[src/rtl/regfile_wb_arbiter_pkg.sv]
// Shared types and constants for the register-file writeback arbiter.
package regfile_wb_pkg;

   localparam int REG_ADDR_W = 5;
   localparam int REG_DATA_W = 32;
   localparam int NUM_REGS   = 32;

   // One pending register-file write.
   typedef struct packed {
      logic [REG_ADDR_W-1:0] addr;
      logic [REG_DATA_W-1:0] data;
   } wb_entry_t;

endpackage

[src/rtl/regfile_wb_arbiter_if.sv]
// Requester-side handshake plus the register-file write port and hazard mask.
interface regfile_wb_arbiter_if #(
   parameter int NREQ = 2
);
   import regfile_wb_pkg::*;

   logic [NREQ-1:0]                 req_valid;
   logic [NREQ-1:0][REG_ADDR_W-1:0] req_addr;
   logic [NREQ-1:0][REG_DATA_W-1:0] req_data;
   logic [NREQ-1:0]                 req_ready;
   logic                            we;
   logic [REG_ADDR_W-1:0]           wa;
   logic [REG_DATA_W-1:0]           wd;
   logic [NUM_REGS-1:0]             busy;

   // Requesters / testbench side.
   modport master (
      output req_valid, req_addr, req_data,
      input  req_ready, we, wa, wd, busy
   );

   // Arbiter side.
   modport slave (
      input  req_valid, req_addr, req_data,
      output req_ready, we, wa, wd, busy
   );

endinterface

[src/rtl/regfile_wb_arbiter_wb_fifo.sv]
// Per-requester writeback FIFO. Slot valid bits double as the occupancy
// state and as the per-entry view used to build the pending-write mask.
module wb_fifo
   import regfile_wb_pkg::*;
#(
   parameter int DEPTH = 2
) (
   input  logic                  clk,
   input  logic                  reset,
   input  logic                  i_push,
   input  wb_entry_t             i_din,
   output logic                  o_full,
   input  logic                  i_pop,
   output wb_entry_t             o_head,
   output logic                  o_empty,
   output logic [DEPTH-1:0]      o_vld,
   output wb_entry_t [DEPTH-1:0] o_mem
);

   localparam int PW = $clog2(DEPTH);

   wb_entry_t [DEPTH-1:0] r_mem;
   logic      [DEPTH-1:0] r_vld;
   logic      [PW-1:0]    r_wptr;
   logic      [PW-1:0]    r_rptr;
   logic                  w_do_push;
   logic                  w_do_pop;

   // Slots fill in order, so the write slot is occupied only when full and
   // the read slot is free only when empty.
   assign o_full    = r_vld[r_wptr];
   assign o_empty   = ~r_vld[r_rptr];
   assign w_do_push = i_push & ~o_full;
   assign w_do_pop  = i_pop & ~o_empty;
   assign o_head    = r_mem[r_rptr];
   assign o_vld     = r_vld;
   assign o_mem     = r_mem;

   // Occupancy and pointers; push and pop never target the same slot.
   always_ff @(posedge clk) begin
      if (reset) begin
         r_vld  <= '0;
         r_wptr <= '0;
         r_rptr <= '0;
      end else begin
         if (w_do_push) begin
            r_vld[r_wptr] <= 1'b1;
            r_wptr        <= r_wptr + PW'(1);
         end
         if (w_do_pop) begin
            r_vld[r_rptr] <= 1'b0;
            r_rptr        <= r_rptr + PW'(1);
         end
      end
   end

   // Entry storage.
   // NOTE: payload is not reset; r_vld gates every use of it, so reset only the valid bits.
   always_ff @(posedge clk) begin
      if (w_do_push) r_mem[r_wptr] <= i_din;
   end

endmodule

[src/rtl/regfile_wb_arbiter.sv]
// Shares the register-file write port between NREQ requesters: private
// FIFOs, a round-robin scheduler, a registered write stage and a
// pending-write mask for hazard detection.
module regfile_wb_arbiter
   import regfile_wb_pkg::*;
#(
   parameter int NREQ  = 2,
   parameter int DEPTH = 2
) (
   input logic                 clk,
   input logic                 reset,
   regfile_wb_arbiter_if.slave bus
);

   localparam int PW = (NREQ > 1) ? $clog2(NREQ) : 1;

   logic      [NREQ-1:0]     w_full;
   logic      [NREQ-1:0]     w_empty;
   logic      [NREQ-1:0]     w_pop;
   wb_entry_t                w_din  [NREQ];
   wb_entry_t                w_head [NREQ];
   logic      [DEPTH-1:0]    w_vld  [NREQ];
   wb_entry_t [DEPTH-1:0]    w_mem  [NREQ];

   logic                     w_gnt_vld;
   logic      [PW-1:0]       w_gnt_idx;
   logic      [PW-1:0]       w_rr_next;
   wb_entry_t                w_gnt_head;
   logic      [NUM_REGS-1:0] w_busy;

   logic      [PW-1:0]       r_rr_ptr;
   logic                     r_we;
   logic      [REG_ADDR_W-1:0] r_wa;
   logic      [REG_DATA_W-1:0] r_wd;

   for (genvar gi = 0; gi < NREQ; gi++) begin : g_req
      assign w_din[gi].addr = bus.req_addr[gi];
      assign w_din[gi].data = bus.req_data[gi];

      wb_fifo #(.DEPTH(DEPTH)) u_fifo (
         .clk     (clk),
         .reset   (reset),
         .i_push  (bus.req_valid[gi]),
         .i_din   (w_din[gi]),
         .o_full  (w_full[gi]),
         .i_pop   (w_pop[gi]),
         .o_head  (w_head[gi]),
         .o_empty (w_empty[gi]),
         .o_vld   (w_vld[gi]),
         .o_mem   (w_mem[gi])
      );
   end

   // Ready reflects FIFO occupancy only; a same-cycle pop does not free a slot.
   assign bus.req_ready = ~w_full;

   // Round-robin search: first non-empty FIFO at or after r_rr_ptr.
   // NOTE: every always_comb output gets a default first so no path can infer a latch.
   always_comb begin
      int              idx;
      logic [PW-1:0]   v_idx;
      idx       = 0;
      v_idx     = '0;
      w_gnt_vld = 1'b0;
      w_gnt_idx = r_rr_ptr;
      for (int k = 0; k < NREQ; k++) begin
         idx = int'(r_rr_ptr) + k;
         if (idx >= NREQ) idx = idx - NREQ;
         v_idx = PW'(idx);
         if (!w_gnt_vld && !w_empty[v_idx]) begin
            w_gnt_vld = 1'b1;
            w_gnt_idx = v_idx;
         end
      end
   end

   // Pop the granted head and compute the pointer that follows it.
   always_comb begin
      w_pop = '0;
      if (w_gnt_vld) w_pop[w_gnt_idx] = 1'b1;
      w_rr_next  = (w_gnt_idx == PW'(NREQ - 1)) ? '0 : w_gnt_idx + PW'(1);
      w_gnt_head = w_head[w_gnt_idx];
   end

   // Write stage and scheduler pointer; r0 writes are consumed silently.
   always_ff @(posedge clk) begin
      if (reset) begin
         r_rr_ptr <= '0;
         r_we     <= 1'b0;
         r_wa     <= '0;
         r_wd     <= '0;
      end else if (w_gnt_vld) begin
         r_rr_ptr <= w_rr_next;
         r_we     <= (w_gnt_head.addr != '0);
         r_wa     <= w_gnt_head.addr;
         r_wd     <= w_gnt_head.data;
      end else begin
         r_we     <= 1'b0;
      end
   end

   // Pending-write mask: every queued entry plus the live write stage.
   always_comb begin
      w_busy = '0;
      for (int i = 0; i < NREQ; i++) begin
         for (int j = 0; j < DEPTH; j++) begin
            if (w_vld[i][j]) w_busy[w_mem[i][j].addr] = 1'b1;
         end
      end
      if (r_we) w_busy[r_wa] = 1'b1;
      w_busy[0] = 1'b0;
   end

   assign bus.we   = r_we;
   assign bus.wa   = r_wa;
   assign bus.wd   = r_wd;
   assign bus.busy = w_busy;

endmodule

[src/flat_wrapper.sv]
// flat-port wrapper written by rule: the top's interface ports become plain ports
module regfile_wb_arbiter_flat import regfile_wb_pkg::*;
#(
   parameter int NREQ  = 2,
   parameter int DEPTH = 2
)
  (clk, reset, bus_req_valid, bus_req_addr, bus_req_data, bus_req_ready, bus_we, bus_wa, bus_wd, bus_busy);
  regfile_wb_arbiter_if #(.NREQ(NREQ)) bus_i ();
  input logic clk;
  input logic reset;
  input wire logic [$bits(bus_i.req_valid)-1:0] bus_req_valid;
  input wire logic [$bits(bus_i.req_addr)-1:0] bus_req_addr;
  input wire logic [$bits(bus_i.req_data)-1:0] bus_req_data;
  output wire logic [$bits(bus_i.req_ready)-1:0] bus_req_ready;
  output wire logic [$bits(bus_i.we)-1:0] bus_we;
  output wire logic [$bits(bus_i.wa)-1:0] bus_wa;
  output wire logic [$bits(bus_i.wd)-1:0] bus_wd;
  output wire logic [$bits(bus_i.busy)-1:0] bus_busy;
  assign bus_i.req_valid = bus_req_valid;
  assign bus_i.req_addr = bus_req_addr;
  assign bus_i.req_data = bus_req_data;
  assign bus_req_ready = bus_i.req_ready;
  assign bus_we = bus_i.we;
  assign bus_wa = bus_i.wa;
  assign bus_wd = bus_i.wd;
  assign bus_busy = bus_i.busy;
  regfile_wb_arbiter #(.NREQ(NREQ), .DEPTH(DEPTH)) u_core (.clk(clk), .reset(reset), .bus(bus_i));
endmodule
[config.mk]
export PLATFORM = ihp-sg13g2
export DESIGN_NAME = regfile_wb_arbiter_flat
export DESIGN_NICKNAME = d
export VERILOG_FILES = /design/src/rtl/regfile_wb_arbiter_pkg.sv /design/src/rtl/regfile_wb_arbiter_if.sv /design/src/rtl/regfile_wb_arbiter_wb_fifo.sv /design/src/rtl/regfile_wb_arbiter.sv /design/src/flat_wrapper.sv
export SDC_FILE = /design/constraint.sdc
export NUM_CORES = 1
export LEC_CHECK = 0
export ABC_AREA = 1
export CELL_PAD_IN_SITES_DETAIL_PLACEMENT = 1
export CELL_PAD_IN_SITES_GLOBAL_PLACEMENT = 1
export CORE_MARGIN = 22
export CORE_UTILIZATION = 45
export DETAILED_ROUTE_END_ITERATION = 6
export DONT_BUFFER_PORTS = 1
export PLACE_DENSITY_LB_ADDON = 0.12
export SLEW_MARGIN = 25
export SYNTH_ARGS = -nofsm -noshare
export SYNTH_HDL_FRONTEND = slang
export SYNTH_HIERARCHICAL = 1
export SYNTH_SLANG_ARGS = --single-unit
[constraint.sdc]
create_clock -name clk -period 1.4 [get_ports clk]
set_input_delay 0.21 -clock clk [delete_from_list [all_inputs] [get_ports clk]]
set_output_delay 0.21 -clock clk [all_outputs]
set_load 0.005 [all_outputs]
# [Word level (Yosys, flattened, before mapping)]
# Cells that the tools add are included.
[word_totals] register_bits=195 in_bits=78 out_inout_bits=72 word_cells=150
[op_classes] addsub=8 n_lt_le_gt_ge=25 mux=64 n_bitwise=21 reduce_logical=14
[ops] cell="$mux W37" n=9
[ops] cell="$mux W32" n=5
[ops] cell="$bwmux W74" n=2
[ops] cell="$or A32 B32 Y32" n=4
[ops] cell="$demux W37 S1" n=2
[ops] cell="$lt A5 B6 Y1 const B" n=5
[ops] cell="$mux W1" n=29
[ops] cell="$demux W1 S5" n=5
[ops] cell="$ge A5 B1 Y1 const B" n=5
[ops] cell="$lt A1 B2 Y1 const B" n=7
[ops] cell="$mux W2" n=7
[ops] cell="$logic_and A1 B1 Y1" n=11
[ops] cell="$not A2 Y2" n=3
[ops] cell="$add A1 B1 Y1 const B" n=5
[ops] cell="$demux W1 S1" n=5
[ops] cell="$ge A1 B1 Y1 const B" n=5
[ops] cell="$not A1 Y1" n=5
[ops] cell="$reduce_bool A5 Y1" n=1
[ops] cell="$and A1 B1 Y1" n=4
[ops] cell="$and A2 B2 Y2" n=2
[ops] cell="$ge A2 B2 Y1 const B" n=2
[ops] cell="$or A2 B2 Y2" n=2
[ops] cell="$add A1 B1 Y2 const B" n=1
[ops] cell="$ge A1 B2 Y1 const B" n=1
[ops] cell="4 further kinds" n=5

# [Logic depth before layout (Yosys ltp)]
[logic_depth] depth_word=15 depth_mapped=15

# [By module]
# Netlist, hierarchy kept.
[by_module_without_submodules] mod="wb_fifo" instances=2 cells_each=388 area_per_inst_um2=6722.4 seq_area_each_um2=3821.1
[by_module_without_submodules] mod="regfile_wb_arbiter" instances=1 cells_each=459 area_per_inst_um2=5907.6 seq_area_each_um2=1910.6

# [Least setup slack after synthesis]
# Ideal clock, no wire load.
[synth_timing] path_kind="register -> register" from="reg u_core.g_req[0].u_fifo.r_rptr" to="reg u_core.r_we, in the netlist u_core/bus.we" setup_ns=0.118 arrival_ns=1.211 required_time_ns=1.282 path_slack_ns=0.071 stages_incl_launch_ff=14 path_cell_list="dfrbpq_1 -> buf_8 -> buf_2 -> a21oi_1 -> inv_8 -> nand2_2 -> nand2_2 -> buf_16 -> nand2_2 -> nand2_2 -> nor2_2 -> nand2_2 -> nand2_2 -> nand2_2"
[synth_between] elab_chain_len=13
[synth_lines] item="start, declared" line="regfile_wb_arbiter_wb_fifo.sv:25" text="logic [PW-1:0] r_rptr;"
[synth_lines] item="start signal, assigned" line="regfile_wb_arbiter_wb_fifo.sv:52" text="r_rptr <= r_rptr + PW'(1);"
[synth_lines] item="$mux W1 (implied by the code) * (2 in series)" line="regfile_wb_arbiter_wb_fifo.sv:32" text="assign o_empty = ~r_vld[r_rptr];"
[synth_lines] item="$not A1 Y1 *" line="regfile_wb_arbiter_wb_fifo.sv:32"
[synth_lines] item="net u_core.w_empty[0]" line="regfile_wb_arbiter.sv:18" text="logic [NREQ-1:0] w_empty;"
[synth_lines] item="$mux W1 (implied by the code) (2 in series)" line="regfile_wb_arbiter.sv:70" text="if (!w_gnt_vld && !w_empty[v_idx]) begin"
[synth_lines] item="$logic_not A1 Y1" line="regfile_wb_arbiter.sv:70"
[synth_lines] item="$logic_and A1 B1 Y1" line="regfile_wb_arbiter.sv:70"
[synth_lines] item="$mux W1" line="regfile_wb_arbiter.sv:70"
[synth_lines] item="$not A1 Y2 (implied by the code)" line="regfile_wb_arbiter.sv:82" text="w_gnt_head = w_head[w_gnt_idx];"
[synth_lines] item="$mux W37 (implied by the code) (3 in series)" line="regfile_wb_arbiter.sv:82"
[synth_lines] item="$reduce_bool A5 Y1" line="regfile_wb_arbiter.sv:94" text="r_we <= (w_gnt_head.addr != '0);"
[synth_lines] item="end signal, assigned" line="regfile_wb_arbiter.sv:94"
[synth_lines] item="end, declared" line="regfile_wb_arbiter.sv:32" text="logic r_we;"
# Mark *: on every way through the listed nets, which the timed path passes. The rest lies on a longest branch. The select of a mux whose other input is x is not followed.
# A chain may end at the register's enable or synchronous reset.

# [Final worst setup path]
[layout_timing] from="reg u_core.g_req[0].u_fifo.r_mem, in the netlist u_core/g_req[0].u_fifo/o_mem[36]" to="out bus_busy[15]"
[layout_between] elab_chain_len=13
[layout_lines] item="start, declared" line="regfile_wb_arbiter_wb_fifo.sv:22" text="wb_entry_t [DEPTH-1:0] r_mem;"
[layout_lines] item="start signal, assigned by index" line="regfile_wb_arbiter_wb_fifo.sv:60" text="if (w_do_push) r_mem[r_wptr] <= i_din;"
[layout_lines] item="$lt A5 B6 Y1 (implied by the code) or $ge A5 B1 Y1 (tied branches)" line="regfile_wb_arbiter.sv:107" text="if (w_vld[i][j]) w_busy[w_mem[i][j].addr] = 1'b1;"
[layout_lines] item="$logic_and A1 B1 Y1 (implied by the code)" line="regfile_wb_arbiter.sv:107"
[layout_lines] item="$mux W1 (implied by the code)" line="regfile_wb_arbiter.sv:107"
[layout_lines] item="$demux W1 S5 *" line="regfile_wb_arbiter.sv:107"
[layout_lines] item="$mux W32 *" line="regfile_wb_arbiter.sv:107"
[layout_lines] item="$or A32 B32 Y32 (no line)"
[layout_lines] item="$mux W32 *" line="regfile_wb_arbiter.sv:107"
[layout_lines] item="$or A32 B32 Y32 (no line)"
[layout_lines] item="$mux W32 *" line="regfile_wb_arbiter.sv:107"
[layout_lines] item="$or A32 B32 Y32 (no line)"
[layout_lines] item="$mux W32 *" line="regfile_wb_arbiter.sv:107"
[layout_lines] item="$or A32 B32 Y32 (no line)"
[layout_lines] item="$mux W32 *" line="regfile_wb_arbiter.sv:110" text="if (r_we) w_busy[r_wa] = 1'b1;"
[layout_lines] item="end, declared" line="flat_wrapper.sv:18" text="output wire logic [$bits(bus_i.busy)-1:0] bus_busy;"
# Mark *: on every way between the ends. The rest lies on a longest branch, timed or not.

==> summary.txt <==
Critical Path End - bus_busy[15]
Die Width - 251 um
I/O Pins - 150
clk slew on worst S/H paths - 0.03 ns
Internal Power - 13.8 mW
post-layout min period - 1.33 ns
Max Cap Viol - 0
Switching Fraction - 22.4%
Core Rows - 54
DRT Metal2 WL - 26900 um
n_taps - 0
FF+latch count, synth - 195
I/O Buffers - 0
biggest cell delay along the critical path - 0.25 ns
Critical Path Start - u_core/g_req[0].u_fifo/o_mem[36]$_DFFE_PP_
power per cell area - 725 nW/um^2
Final period util - 95.1%
clock share of power - 29.1%
die area - 63200 sq um
final core occ - 58.1%
GRT Util Overall - 10.1%
starting density of the core - 45.8%
slowest stage cell, crit path - dfrbpq_2
Reg2Reg Depth - 10
CP endpoint kind - output port
Crit Path Class - flip-flop to output port
Residual DRC - 0
Hold Crit Class - input port to flip-flop
Mapped Cells - 1235
Warnings, synthesis - 6
Startpoint Class - flip-flop
Worst Clk Skew - 0.00999 ns
P_leak - 1100 nW
Final nets - 1738
crit-path cells - inv_2, nand3_1, buf_4, nand2b_1, nand4_1
final hold vios - 0
H-tree levels - 5
largest net degree at the start of global routing - 17
worst-path fanout max - 6
synth-to-layout area growth - 26.8%
Iter 0 DRT Violations - 493
worst r2r dst - u_core/bus.wd[13]$_SDFFE_PP0P_
initial antenna violation count - 0
antenna cells - 0
clock sinks - 195
wire per inst - 29.1 um
Vias/cell - 5.63
sequential area share after synthesis - 49.4%
critical path data arrival time - 1.12 ns
Clock Latency Late Sink - 0.38 ns
total core area - 42200 sq um
final slew viol count - 0
CTS root buf - buf_8
CTS tree - built
RSZ-0062 raised after global routing - yes
Metal4 WL post-DR - 1700 um
Hold WS - 0.0277 ns
most used flip-flop cell after synthesis - dfrbpq_1
Gate power share - 15.9%
run status - finished, violations left
Longest Clk Path Bufs - 3
Slew HR - 86.9%
Max Fclk - 0.751 GHz
Seq pwr share - 55.0%
Crit Reg-Reg Startpoint - u_core/g_req[1].u_fifo/r_rptr$_SDFFE_PP0P_
1st-pass router iterations - 4
Netlist Area Pre-Place - 19400 sq um
net load switching power - 3.99 mW
Max VDD drop - 10800 uV
Via Count - 9346
share of cells above drive strength 1 - 14.9%
Final setup viols - 0
R2R setup slack - 0.10 ns
Worst EP required - 1.19 ns
clock buffer count from CTS - 49
first-pass GRT wire length - 71800 um
pins over their fanout limit - 1
gr ovfl total - 0
Detail Route Antenna Nets - 0
detailed-route wire length - 48400 um
DP HPWL - 36900 um
placer congestion estimate - 0.526
number of global-route vias before repair - 9838
Metal3 wire len - 19700 um
Tightest Pin Transition - 0.329 ns
violated checks - fanout limit
Die H - 251 um
synthesized area per cell - 15.7 sq um
Cell variety after synth - 27
## how the worst min path moves through the flow
stage                                                  to  cells after the start  slack [ns]        startpoint
2_1_floorplan  u_core/g_req[0].u_fifo/r_rptr$_SDFFE_PP0P_                      1        0.27             reset
3_3_place_gp   u_core/g_req[0].u_fifo/r_rptr$_SDFFE_PP0P_                      1        0.28             reset
3_5_place_dp   u_core/g_req[0].u_fifo/r_rptr$_SDFFE_PP0P_                      1        0.28             reset
4_1_cts        u_core/g_req[1].u_fifo/r_wptr$_SDFFE_PP0P_                      3        0.01  bus_req_valid[1]
5_1_grt        u_core/g_req[1].u_fifo/r_wptr$_SDFFE_PP0P_                      3        0.02  bus_req_valid[1]
6_report       u_core/g_req[1].u_fifo/r_wptr$_SDFFE_PP0P_                      3        0.03  bus_req_valid[1]
## timing repair
action / in CTS / in global routing
setup buffers: 13 / 36
hold buffers: 78 / 0
endpoints found under the setup margin: 31 / 62
pin swaps: 23 / 23
hold endpoints to repair: 156 / 0
resized for setup: 67 / 58
## registers in the layout (all words and copies together), names as in the netlist
name,flops
u_core/bus.we,1
u_core/bus.wd,32
u_core/g_req.u_fifo/o_mem,148
u_core/g_req.u_fifo/r_wptr,2
u_core/g_req.u_fifo/o_vld,4
u_core/bus.wa,5
u_core/r_rr_ptr,1
u_core/g_req.u_fifo/r_rptr,2
## placed cells by master (no fill, tap or decap), types with 30 or more instances in the layout
cell / instances
nand2_1: 526
buf_1: 95
nor2_1: 47
a22oi_1: 51
dfrbpq_1: 164
tiehi: 195
dfrbpq_2: 31
o21ai_1: 69
dlygate4sd3_1: 78
buf_8: 59
mux2_1: 74
nor3_2: 53
nand3_1: 36
buf_2: 30
## metal layers
metal	GRT usage, %	part of all wire, %	vias to the layer above
Metal1	-	-	4865
Metal2	27.1	56	4242
Metal3	14.5	41	233
Metal4	0.231	3.5	6
Metal5	0	0.19	-
## power by group through the flow
stage	Clock (mW)	Combinational (mW)	Sequential (mW)
2_1_floorplan	0	1.83	9.55
4_1_cts	5.23	2.61	9.81
3_3_place_gp	0	2.25	9.80
5_1_grt	5.46	3.15	9.89
3_5_place_dp	0	2.31	9.82
6_report	5.17	2.83	9.79
## synthesized netlist by cell type, types with 24 or more instances
| cell | instances | area share [%] |
|---|---|---|
| dfrbpq_1 | 195 | 49 |
| o21ai_1 | 69 | 3.2 |
| mux2_1 | 74 | 6.9 |
| buf_8 | 26 | 3.2 |
| nand3_1 | 36 | 1.7 |
| nor3_1 | 35 | 1.6 |
| nor2_1 | 47 | 1.8 |
| nand2b_1 | 24 | 1.1 |
| nand2_1 | 526 | 20 |
| inv_1 | 44 | 1.2 |
| nor3_2 | 24 | 2.0 |
| a22oi_1 | 51 | 2.9 |
## final cells by class
type	count	area, sq um
fill	2859	17700
tie	196	1420
inverter	51	432
clock inverter	3	16.3
clock buffer	49	1500
multi-input combinational	930	8600
sequential	195	9610
timing repair buffer	237	2960
## critical path, delay by kind of cell, from the launching register on
family	cells	cell delay (ns)
AND/OR/NAND/NOR	3	0.30
flip-flops	1	0.25
buffers and inverters	2	0.21
## through the flow
stage	total power [mW]	instance area [sq um]	instances	TNS [ns]	setup WS (ns)
floorplan	11.4	20700	1427	0	0.0711
global placement	12.0	20700	1490	0	0.0821
detailed placement	12.1	20700	1490	0	0.0321
CTS	17.6	24100	1628	-0.00222	-0.00222
global route	18.5	24500	1661	-0.0347	-0.0146
finish	17.8	24500	1661	0	0.0691
## cells by family (layout without fill, tap and decap cells)
logic type,after synthesis,in the layout,synth area share (%)
AO/OA/AOI/OAI,131,131,6.61
buffers and inverters,106,340,7.15
flip-flops,195,195,49.4
multiplexers,74,74,6.94
other,4,196,0.150
AND/OR/NAND/NOR,725,725,29.8
Note: power is estimated with default switching activity, not from simulation.
